## config.mk

```make
export PLATFORM = ihp-sg13g2
export DESIGN_NAME = io_keysw_ctrl
export DESIGN_NICKNAME = d
export VERILOG_FILES = /design/src/rtl/io_keysw_ctrl.sv
export SDC_FILE = /design/constraint.sdc
export NUM_CORES = 1
export LEC_CHECK = 0
export BUFFER_PORTS_ARGS = -buffer_cell sg13g2_buf_2
export CORE_MARGIN = 35
export CORE_UTILIZATION = 49
export DETAILED_ROUTE_END_ITERATION = 12
export PLACE_DENSITY = 0.89
export SLEW_MARGIN = 25
export SYNTH_ARGS = -nofsm -noshare
export SYNTH_HDL_FRONTEND = slang
export SYNTH_SLANG_ARGS = --single-unit
```

## constraint.sdc

```tcl
create_clock -name clk -period 2.5 [get_ports clk]
set_input_delay 0.5 -clock clk [delete_from_list [all_inputs] [get_ports clk]]
set_output_delay 0.5 -clock clk [all_outputs]
set_load 0.02 [all_outputs]
```

## src/rtl/io_keysw_ctrl.sv

```systemverilog
// KEY/SW memory-mapped input controller.
// Each input group is synchronized and debounced, then exposed as a read-only
// data register and a control/status register (ready, overrun, interrupt enable).
// The interrupt request is registered.

// Two-flop synchronizer plus STABLE/SETTLING debounce FSM for one input group.
module io_keysw_debounce #(
  parameter int             W               = 4,
  parameter logic [W-1:0]   RST_VAL         = '0,
  parameter int             DEBOUNCE_CYCLES = 100000,
  parameter int             DEBOUNCE_BITS   = 17
) (
  input  logic         clk,
  input  logic         reset,
  input  logic [W-1:0] raw_i,
  output logic [W-1:0] stable_o,
  output logic         event_o
);

  typedef enum logic {STABLE, SETTLING} state_e;

  localparam logic [DEBOUNCE_BITS-1:0] CNT_LAST = DEBOUNCE_BITS'(DEBOUNCE_CYCLES - 1);

  state_e                   state_q, state_d;
  logic [W-1:0]             sync1_q, sync2_q;
  logic [W-1:0]             stable_q, stable_d;
  logic [W-1:0]             cand_q, cand_d;
  logic [DEBOUNCE_BITS-1:0] cnt_q, cnt_d;
  logic                     event_d;

  // Synchronizer flops and debounce state registers.
  always_ff @(posedge clk or posedge reset) begin
    if (reset) begin
      sync1_q  <= RST_VAL;
      sync2_q  <= RST_VAL;
      stable_q <= RST_VAL;
      cand_q   <= RST_VAL;
      cnt_q    <= '0;
      state_q  <= STABLE;
    end else begin
      sync1_q  <= raw_i;
      sync2_q  <= sync1_q;
      stable_q <= stable_d;
      cand_q   <= cand_d;
      cnt_q    <= cnt_d;
      state_q  <= state_d;
    end
  end

  // Next-state logic: a new level is accepted only after it has been seen
  // unchanged for the full debounce window; returning to the old level
  // mid-window drops the candidate without an event.
  always_comb begin
    state_d  = state_q;
    stable_d = stable_q;
    cand_d   = cand_q;
    cnt_d    = cnt_q;
    event_d  = 1'b0;
    unique case (state_q)
      STABLE: begin
        if (sync2_q != stable_q) begin
          cand_d  = sync2_q;
          cnt_d   = '0;
          state_d = SETTLING;
        end
      end
      SETTLING: begin
        if (sync2_q != cand_q) begin
          cand_d = sync2_q;
          cnt_d  = '0;
          if (sync2_q == stable_q) begin
            state_d = STABLE;
          end
        end else if (cnt_q != CNT_LAST) begin
          cnt_d = cnt_q + 1'b1;
        end else begin
          stable_d = cand_q;
          cnt_d    = '0;
          state_d  = STABLE;
          event_d  = 1'b1;
        end
      end
      default: state_d = STABLE;
    endcase
  end

  assign stable_o = stable_q;
  // The event is taken from next-state so ready rises with the new stable value.
  assign event_o  = event_d;

endmodule

module io_keysw_ctrl #(
  parameter int               DBITS           = 32,
  parameter int               DEBOUNCE_CYCLES = 100000,
  parameter int               DEBOUNCE_BITS   = 17,
  parameter logic [DBITS-1:0] ADDR_KEY        = 32'hF0000010,
  parameter logic [DBITS-1:0] ADDR_SW         = 32'hF0000014,
  parameter logic [DBITS-1:0] ADDR_KCTRL      = 32'hF0000110,
  parameter logic [DBITS-1:0] ADDR_SCTRL      = 32'hF0000114
) (
  input  logic             clk,
  input  logic             reset,
  input  logic [DBITS-1:0] addr,
  input  logic [DBITS-1:0] wrData,
  input  logic             wrEn,
  input  logic             rdEn,
  input  logic [3:0]       KEY,
  input  logic [9:0]       SW,
  output logic             sel,
  output logic [DBITS-1:0] rdData,
  output logic             intr
);

  // Group index 0 is KEY, 1 is SW throughout the status logic.
  logic [3:0] key_stable;
  logic [9:0] sw_stable;
  logic [1:0] event_w;

  io_keysw_debounce #(
    .W              (4),
    .RST_VAL        (4'hF),
    .DEBOUNCE_CYCLES(DEBOUNCE_CYCLES),
    .DEBOUNCE_BITS  (DEBOUNCE_BITS)
  ) u_key_db (
    .clk     (clk),
    .reset   (reset),
    .raw_i   (KEY),
    .stable_o(key_stable),
    .event_o (event_w[0])
  );

  io_keysw_debounce #(
    .W              (10),
    .RST_VAL        (10'h000),
    .DEBOUNCE_CYCLES(DEBOUNCE_CYCLES),
    .DEBOUNCE_BITS  (DEBOUNCE_BITS)
  ) u_sw_db (
    .clk     (clk),
    .reset   (reset),
    .raw_i   (SW),
    .stable_o(sw_stable),
    .event_o (event_w[1])
  );

  logic hit_key, hit_sw, hit_kctrl, hit_sctrl;
  assign hit_key   = (addr == ADDR_KEY);
  assign hit_sw    = (addr == ADDR_SW);
  assign hit_kctrl = (addr == ADDR_KCTRL);
  assign hit_sctrl = (addr == ADDR_SCTRL);
  assign sel       = hit_key | hit_sw | hit_kctrl | hit_sctrl;

  logic [1:0] clr_w, ctrl_wr_w;
  assign clr_w     = {rdEn & hit_sw,    rdEn & hit_key};
  assign ctrl_wr_w = {wrEn & hit_sctrl, wrEn & hit_kctrl};

  logic [1:0] ready_q, ready_d;
  logic [1:0] ovr_q, ovr_d;
  logic [1:0] ie_q, ie_d;
  logic       intr_q, intr_d;

  // Only bits 4 (IE) and 1 (overrun keep) of a control write carry meaning.
  logic unused_wrdata;
  assign unused_wrdata = ^{wrData[DBITS-1:5], wrData[3:2], wrData[0]};

  // Status registers and the interrupt request.
  always_ff @(posedge clk or posedge reset) begin
    if (reset) begin
      ready_q <= '0;
      ovr_q   <= '0;
      ie_q    <= '0;
      intr_q  <= 1'b0;
    end else begin
      ready_q <= ready_d;
      ovr_q   <= ovr_d;
      ie_q    <= ie_d;
      intr_q  <= intr_d;
    end
  end

  // Status next-state: a change event sets ready (or overrun if an unread value
  // is being replaced); a data read clears ready; an overrun set beats a clear.
  always_comb begin
    ready_d = ready_q;
    ovr_d   = ovr_q;
    ie_d    = ie_q;
    for (int g = 0; g < 2; g++) begin
      if (ctrl_wr_w[g]) begin
        ie_d[g] = wrData[4];
        if (!wrData[1]) begin
          ovr_d[g] = 1'b0;
        end
      end
      if (event_w[g]) begin
        if (ready_q[g] && !clr_w[g]) begin
          ovr_d[g] = 1'b1;
        end
        ready_d[g] = 1'b1;
      end else if (clr_w[g]) begin
        ready_d[g] = 1'b0;
      end
    end
    intr_d = |(ie_d & ready_d);
  end

  assign intr = intr_q;

  logic [3:0] key_pressed;
  logic [4:0] kctrl_val, sctrl_val;
  assign key_pressed = ~key_stable;
  assign kctrl_val   = {ie_q[0], 2'b00, ovr_q[0], ready_q[0]};
  assign sctrl_val   = {ie_q[1], 2'b00, ovr_q[1], ready_q[1]};

  // Combinational read mux; unmapped addresses read as zero.
  always_comb begin
    rdData = '0;
    if (hit_key) begin
      rdData = DBITS'(key_pressed);
    end else if (hit_sw) begin
      rdData = DBITS'(sw_stable);
    end else if (hit_kctrl) begin
      rdData = DBITS'(kctrl_val);
    end else if (hit_sctrl) begin
      rdData = DBITS'(sctrl_val);
    end
  end

endmodule

```

==> After elaboration in Yosys (flattened, before gate mapping) <==
Cells that the tools add are included.
{ "word_totals": {"n_memories": 0, "romBits": 0, "regBits": 99, "ram_bits": 0, "latch_bits": 0} }
{ "classes": {"add_sub_neg": 2, "n_eq_ne": 16, "div": 0, "bitwise_logic": 15, "mux": 48, "multipliers": 0, "reduce_logical": 9, "shift": 0, "n_lt_le_gt_ge": 0} }
{ "ops": {"columns": ["operator", "count"], "rows": [
  ["$eq A32 B32 Y1 const B", 4],
  ["$mux W17", 6],
  ["$pmux W17 S2", 2],
  ["$mux W10", 4],
  ["$add A17 B1 Y17 const B", 2],
  ["$ne A17 B17 Y1 const B", 2],
  ["$mux W1", 28],
  ["$ne A10 B10 Y1", 2],
  ["$pmux W10 S2", 1],
  ["$eq A10 B10 Y1", 1],
  ["$mux W5", 2],
  ["$mux W4", 2],
  ["$ne A4 B4 Y1", 2],
  ["$pmux W4 S2", 1],
  ["$not A1 Y1", 6],
  ["$reduce_and A3 Y1", 2],
  ["$and A1 B1 Y1", 4],
  ["$eq A4 B4 Y1", 1],
  ["$ne A2 B1 Y1 const B", 2],
  ["$ne A2 B2 Y1 const B", 2],
  ["$not A4 Y4", 1],
  ["$pmux W1 S2", 2],
  ["$reduce_and A2 Y1", 2],
  ["$or A1 B1 Y1", 3],
  ["other kinds (4)", 6]
]} }

==> Longest topological paths before layout <==
Gate-level depths: netlist of run 1.
{ "depth": {"ltp_word": 7, "mapped_depth": 8, "mapped_depth_nobuf": 6} }

==> Cells and area by module <==
A second synthesis of run 1 with hierarchy kept.
{ "hier_totals": {"hier_cells": 498, "area_unflattened_um2": 9046.3} }
{ "modules_own_cells": {"columns": ["module", "cells_each", "area_each_um2", "instances"], "rows": [
  ["io_keysw_debounce (u_sw_db)", 215, 4710.2, 1],
  ["io_keysw_debounce (u_key_db)", 181, 3117.1, 1],
  ["io_keysw_ctrl", 102, 1219.1, 1]
]} }

==> Worst setup path after synthesis of run 1 <==
OpenSTA, ideal clock, no wires.
{ "synth_path": {"kind": "input-to-output", "start": "input addr[21]", "end": "output rdData[5]", "n_path_buf": 1, "t_arrival_ns": 1.450, "cell_stages": 7, "setup_slack_ns": 0.550, "cell_sequence": "nor4_1 > nand4_1 > nor4_2 > buf_8 > nand2_1 > nor2_1 > and2_1"} }
{ "synth_via": {"elab_chain_len": 3, "elab_cells_between_ends": 4, "classes_between": "2 x eq/ne; 2 x mux"} }
{ "synth_lines": {"columns": ["element", "line", "source"], "rows": [
  ["from (decl)", "104", "input logic [DBITS-1:0] addr,"],
  ["$eq A32 B32 Y1", "148", "assign hit_sw = (addr == ADDR_SW);"],
  ["$mux W10", "219", "end else if (hit_sw) begin"],
  ["$mux W10 *", "217", "if (hit_key) begin"],
  ["to (decl)", "111", "output logic [DBITS-1:0] rdData,"]
]} }
Mark *: on every way between the ends. The rest lies on a longest branch, timed or not.

==> Worst setup path after layout of run 1 <==
{ "layout_path": {"start": "input addr[1]", "end": "output rdData[0]"} }
{ "layout_via": {"elab_chain_len": 5, "elab_cells_between_ends": 8, "classes_between": "4 x eq/ne; 4 x mux"} }
{ "layout_lines": {"columns": ["element", "line", "source"], "rows": [
  ["$eq A32 B32 Y1", "150", "assign hit_sctrl = (addr == ADDR_SCTRL);"],
  ["$mux W5", "223", "end else if (hit_sctrl) begin"],
  ["$mux W5", "221", "end else if (hit_kctrl) begin"],
  ["$mux W10", "219", null],
  ["$mux W10 *", "217", null]
]} }
Marks and branches as above.

==> impl_results.md, run 1 <==
* Outcome: complete, but fails checks
* Failing checks: fanout limit
* CTS root buf: buf_4
* Crit share post-route at 84.04%
* Slew Viols, Final at 0
* Largest net degree at the start of global routing at 17
* Post-Place Cells at 516
* ANT cells at 0
* DR vias/cell at 6.161
* Area growth from synthesis to layout at 11.62%
* Register-to-Register Setup Slack at 870 ps
* # IOs at 116
* First DRT Iteration DRCs at 192
* RSZ-0062 raised after global routing: no
* Hold path startpoint: u_sw_db.sync1_q[9]$_DFF_PP0_
* Routed len/inst at 29.23 µm
* Post-synth top area cell: dfrbpq_1
* Setup TNS Final at 0 ps
* Sequential-to-total area share from yosys stat at 56.06%
* Layout Nets at 617
* Critical Path End Type: output pin
* Syn avg cell area at 19.40 µm²
* CTS buffer count at 17
* Post-synthesis instance area at 8651 µm²
* Clock latency on the worst-skew pair at 340 ps
* Share of cells above drive strength 1 at 16.12%
* Flops & latches, synth at 99
* Die area at 41160 µm²
* Post-CTS Setup Bufs at 0
* Final setup viols at 0
* Syn. warnings at 1
* Post-synthesis cell type count at 33
* CTS max path bufs at 2
* Core Rows at 34
* H-tree depth at 4
* Non-Filler Instances at 546
* GRT overflow at 0
* Max Cap Violations at 0
* Worst EP required at 2000 ps
* Top cell type's share of synthesized area at 56.06%
* Hpwl dp at 12770 µm
* DP Area at 9194 µm²
* # DRC at 0
* Min Tclk post-route at 2101 ps
* Worst Skew at 4.875 ps
* Startpoint Class: primary input
* Initial antenna violation count at 0
* # port buffers at 63
* Final Power at 3.156 mW
* Cell with the most instances after synthesis: dfrbpq_1
* GRT Util Overall at 5.249%
* Critical path class: in -> out
* Die X at 202.9 µm
* # fillers at 862
* CP startpoint: addr[1]
* Hold_buf cts at 0
* Clk sinks at 99
* Max-fanout violation count at 1
* Die Ht at 202.9 µm
* Final Cell Area at 9656 µm²
* F_max at 0.4760 GHz
* Layout Utilization at 56.71%
* Slew HR at 81.41%
* Post_cts resized at 0
* Post-synthesis cell count at 446
* CTS tree: done
* First-pass GRT wire length at 24780 µm
* Ys flop type: dfrbpq_1
* Worst Max-Slew Pin Slew at 466.0 ps
* Number of global-route vias before repair at 3536
* Wirelength, routed at 15960 µm
* HP Class: reg -> reg
* Power density over the cells at 326.8 nW/µm²
* ANT nets after route at 0
* Core Region at 17030 µm²
* Initial Util at 50.81%
* Synth cell count leaders: dfrbpq_1, xnor2_1, mux2_1, nand2_1, buf_1
* Lkg Pwr at 519.1 nW
* TAP cells at 0
* Final Hold Viols at 0
* Launch point of the worst reg-to-reg path: u_sw_db.cnt_q[3]$_DFFE_PP0P_
* Worst path arrival time at 1600 ps
* Routability cong. at 0.5986
* VDD IR max at 2.514 mV
* Synth top area cells: dfrbpq_1, mux2_1, xnor2_1, xor2_1, nand2_1
* Clock slew at reported path FFs at 30 ps
* CP Max Fanout at 8
* Pre-Repair DR Iteration Count at 4
* Total number of vias at 3364
## kinds of logic (layout without fill, tap and decap cells)
kind of cell | after synthesis | count (layout) | synth area share [%]
muxes | 32 | 32 | 7.173
buffers and inverters | 55 | 134 | 5.222
DFF | 99 | 99 | 56.06
and+or+nand+nor | 169 | 169 | 18.25
xor gates and xnor gates | 50 | 50 | 8.389
AOI/OAI and AO/OA | 40 | 40 | 4.823
other | 1 | 22 | 0.08389
## per-stage QoR
stage          hold slack (ps)  worst slack, ps
5_1_grt                  195.9            267.2
3_5_place_dp             184.2            386.8
6_report                 194.0            399.0
3_3_place_gp             183.8            426.5
4_1_cts                  194.8            384.4
2_1_floorplan            183.6            87.13
## area by class of cell
type	count	area, µm²	area share, %
Clock inverter	13	70.76	0.7328
Timing Repair Buffer	89	760.2	7.873
Clock buffer	17	391.9	4.059
Inverter	15	81.65	0.8455
Sequential cell	99	4850	50.23
Tie cell	22	159.7	1.654
Multi-Input combinational cell	291	3342	34.61
## placed cells by master (no fill, tap or decap), drive strengths merged, types with 9 or more instances in the layout
cell / instances
and2: 23
nand2: 30
inv: 28
a21oi: 10
buf: 106
xor2: 16
xnor2: 34
tielo: 22
nor3: 13
nand4: 14
a21o: 9
o21ai: 18
nor4: 14
dfrbpq: 99
mux2: 30
nand3: 14
nor2: 29
## power by group
group          switching (mW)  total [mW]  internal, mW
Sequential             0.0170        2.15          2.13
Combinational          0.0697       0.122        0.0523
Clock                   0.384       0.883         0.499
Total                   0.471        3.16          2.68
## final timing paths
check	to	depth (start not counted)
min reg2reg	u_sw_db.sync2_q[9]$_DFF_PP0_	0
min in group asynchronous	u_key_db.sync1_q[0]$_DFF_PP1_	2
max in group asynchronous	u_sw_db.cand_q[2]$_DFFE_PP0P_	5
min	u_sw_db.sync2_q[9]$_DFF_PP0_	0
max	rdData[0]	8
max reg2reg	intr$_DFF_PP0_	7
## critical path: stages
cell	delay [ps]
buf_2	60
nor4_1	160
nand4_1	170
nor4_2	150
buf_1	160
buf_1	180
and2_1	120
buf_2	100
## routing by layer
layer	vias to the layer above	global-route usage [%]	share of wire, %	wire, µm
Metal5	-	0	0.16	26
Metal2	1554	13.17	53	8414
Metal4	2	0.07301	2.5	404
Metal1	1747	-	-	-
Metal3	61	8.263	45	7116
## flip-flops by register name (all words and copies together), names as in the netlist, 2 cells and up
register,cells
ovr_q,2
u_key_db.sync2_q,4
u_sw_db.stable_o,10
ie_q,2
u_sw_db.sync2_q,10
u_key_db.stable_o,4
ready_q,2
u_key_db.cand_q,4
u_sw_db.cand_q,10
u_key_db.sync1_q,4
u_sw_db.cnt_q,17
u_key_db.cnt_q,17
u_sw_db.sync1_q,10
Power figures use the tool's default switching activity.
==> run 2: changes to the inputs <==
ABC_AREA = 1   (was unset)
CORE_UTILIZATION = 50   (was 49)
PLACE_DENSITY = 0.87   (was 0.89)
clock period = 2 ns   (was 2.5 ns; I/O delays follow)
==> run 2 against run 1 <==
The run still ends with fanout limit unresolved. Area after synthesis shrank 3.7%. Critical path depth grew 2. Count of clock-buffer cells in the layout is the same. Clock skew grew 2.3 ps. Total power grew 26%. Clock power grew 26%. Critical path type unchanged. Routed wire length shrank 1.1%. Design area shrank 1.5%. Hold slack lost 52 ps. Final cell count grew 11%.
==> impl_results.md, run 2 <==
* Post-CTS Setup Bufs at 0 (unchanged)
* Hpwl dp at 12780 µm (about the same)
* Final setup viols at 0 (unchanged)
* Area growth from synthesis to layout at 14.13%
* CTS root buf: buf_4
* Power density over the cells at 417.7 nW/µm² (+28%)
* Synth cell count leaders: dfrbpq_1, inv_1, nor2_1, nand2_1, nor3_1
* Psw at 601.4 µW (+28%)
* RSZ-0062 raised after global routing: no
* Wirelength, routed at 15790 µm (-1.1%)
* Post-synthesis cell type count at 27 (-18%)
* Critical Path End Type: output pin
* Post-synthesis cell count at 495 (+11%)
* CTS buffer count at 17 (unchanged)
* Flops & latches, synth at 99 (unchanged)
* CTS tree: done
* Largest net degree at the start of global routing at 17 (unchanged)
* Max Cap Violations at 0 (unchanged)
* Slew Viols, Final at 0 (unchanged)
* Post-Place Cells at 577 (+12%)
* Clock power share at 28.0% (about the same)
* ANT nets after route at 0 (unchanged)
* Worst Max-Slew Pin Slew at 310.6 ps (-155.4 ps)
* Reg power frac at 68.1% (about the same)
* Die area at 39630 µm² (-3.7%)
* Simple-gate share of the synthesized area at 22.13% (+3.9 points)
* Clk sinks at 99 (unchanged)
* TAP cells at 0 (unchanged)
* Logic pwr share at 3.9% (about the same)
* Post-synth top area cell: dfrbpq_1
* DP Worst Slack at 137.2 ps (-249.7 ps)
* Outcome: complete, but fails checks
* Crit share post-route at 90.34%
* Initial antenna violation count at 0 (unchanged)
* Syn. warnings at 1 (unchanged)
* Worst EP required at 1600 ps (-400 ps)
* Clock latency on the worst-skew pair at 340 ps (about the same)
* Setup TNS Final at 0 ps (unchanged)
* # fillers at 845 (-2.0%)
* Min Tclk post-route at 1807 ps
* Clock slew at reported path FFs at 40 ps (about the same)
* F_max at 0.5535 GHz
* Post-synthesis mux area share at 3.049% (-4.1 points)
* DR vias/cell at 5.975 (-3.0%)
* First-pass GRT wire length at 24250 µm (-2.1%)
* Worst path arrival time at 1410 ps (-190 ps)
* Top flop regs: u_key_db.cnt_q: 17 flops, u_sw_db.cnt_q: 17 flops
* Top cell type's share of synthesized area at 58.21% (+2.1 points)
* ANT cells at 0 (unchanged)
* Core Rows at 33 (-2.9%)
* Most frequent cells in the layout: dfrbpq_1, inv_1, buf_2
* Share of cells above drive strength 1 at 14.33% (-1.8 points)
* Sequential-to-total area share from yosys stat at 58.21% (+2.1 points)
* Initial Util at 51.92% (+1.1 points)
* First DRT Iteration DRCs at 211 (+9.9%)
* GRT Util Overall at 5.445% (+0.20 points)
* Routed len/inst at 26.01 µm (-11%)
* CP Max Fanout at 4 (-4)
* Critical path class: in -> out
* # IOs at 116 (unchanged)
* Max-fanout violation count at 1 (unchanged)
* Cell with the most instances after synthesis: dfrbpq_1
* HP Class: in -> reg
* Total number of vias at 3627 (+7.8%)
* VDD IR max at 7.897 mV (+210%)
* Worst Skew at 7.196 ps (+2.321 ps)
* Failing checks: fanout limit
* H-tree depth at 4 (unchanged)
* Xor and xnor fraction of the mapped netlist area at 4.181% (-4.2 points)
* Syn avg cell area at 16.83 µm² (-13%)
* Startpoint Class: primary input
* Slew HR at 87.61% (+6.2 points)
* Synth top area cells: dfrbpq_1, nor2_1, nand2_1, nor3_1, inv_1
* Pre-Repair DR Iteration Count at 5 (+1)
* Final Hold Viols at 0 (unchanged)
* CTS max path bufs at 2 (unchanged)
* Layout Nets at 678 (+9.9%)
* Post-synthesis compound-gate area fraction at 5.616% (+0.79 points)
* Number of global-route vias before repair at 3623 (+2.5%)
* # DRC at 0 (unchanged)
* Post-synthesis instance area at 8332 µm² (-3.7%)
* GRT overflow at 0 (unchanged)
* Routability cong. at 0.5694 (-4.9%)
* Die Ht at 199.1 µm (-1.9%)
* # port buffers at 63 (unchanged)
* Most common cell after layout, fill and taps aside: dfrbpq_1
* Int Power at 3.370 mW (+26%)
* Main combinational cell family by area after synthesis: simple AND/OR/NAND/NOR gates
* PnR worst setup slack at 193.3 ps (-205.8 ps)
* Non-Filler Instances at 607 (+11%)
* Die X at 199.1 µm (-1.9%)
* Switching Share at 15.14% (+0.22 points)
* Ys flop type: dfrbpq_1
* Lkg Pwr at 456.6 nW (-12%)
* Core Region at 16050 µm² (-5.8%)
run 2: cell types whose count changed after synthesis, sizes merged, moves of 8 or more:
cell / before / now
inv: 15 / 61
nor3: 13 / 41
nand2: 30 / 56
nor2: 29 / 55
xnor2: 34 / 12
and2: 23 / 4
mux2: 30 / 14
buf: 40 / 30
o21ai: 18 / 28
a21o: 9 / 1
run 2: logic make-up (layout without fill, tap and decap cells):
| logic type | Yosys count | after routing |
|---|---|---|
| xor gates and xnor gates | 24 | 24 |
| buffers and inverters | 91 | 182 |
| DFF | 99 | 99 |
| other | 1 | 22 |
| and+or+nand+nor | 217 | 217 |
| AOI/OAI and AO/OA | 49 | 49 |
| muxes | 14 | 14 |
run 2: area by class of cell:
type                       instances  area, µm²  area share, %
clock buffer                      17      391.9          4.121
clock inverter                    13      70.76         0.7441
inverter                          61      333.9          3.511
multi-input combinational        304       2928          30.80
sequential                        99       4850          51.00
tie                               22      159.7          1.679
timing repair buffer              91      774.7          8.147
run 2: worst paths after layout:
path	start	to	slack (ps)	depth (start not counted)
hold / removal	SW[1]	u_sw_db.sync1_q[1]$_DFF_PP0_	140	1
setup / recovery	addr[9]	rdData[0]	190	10
max in group asynchronous	reset	u_sw_db.sync1_q[4]$_DFF_PP0_	1160	4
setup reg to reg	u_key_db.cnt_q[0]$_DFFE_PP0P_	u_key_db.cnt_q[16]$_DFFE_PP0P_	530	7
hold reg to reg	u_key_db.sync1_q[2]$_DFF_PP1_	u_key_db.sync2_q[2]$_DFF_PP1_	190	0
min in group asynchronous	reset	u_sw_db.sync1_q[6]$_DFF_PP0_	310	2
run 2: power by group through the flow:
stage | Sequential, mW | Combinational [mW] | Clock, mW
2_1_floorplan | 2.73 | 0.0978 | 0
3_3_place_gp | 2.73 | 0.143 | 0
3_5_place_dp | 2.73 | 0.149 | 0
4_1_cts | 2.71 | 0.151 | 1.13
5_1_grt | 2.71 | 0.171 | 1.21
6_report | 2.71 | 0.154 | 1.11
run 2: metal layers:
metal	global-route usage (%)	routed length (µm)
Metal2	13.40	8128
Metal3	8.784	7055
Metal4	0.07764	605
Metal5	0	0
run 2: worst max-delay path, stage by stage:
cell      delay [ps]
buf_2             50
nand2b_1          70
nor4_1           150
nand2_1          140
nor3_2           120
nand2_1          160
inv_1             70
a22oi_1           70
nand2_1           50
buf_2            100
run 2: through the flow:
stage	hold slack [ps]	total power [mW]	instance area, µm²	util (%)
6_report	142.0	3.972	9509	59.26
5_1_grt	100.1	4.088	9509	59.26
4_1_cts	125.9	3.991	9495	59.17
3_5_place_dp	184.2	2.883	9032	56.29
3_3_place_gp	184.0	2.875	9032	56.29
2_1_floorplan	183.6	2.827	8486	-
run 2: what timing repair did:
action / CTS / global route
resized for setup: 0 / 2
hold buffers: 0 / 0
endpoints found under the setup margin: 0 / 1
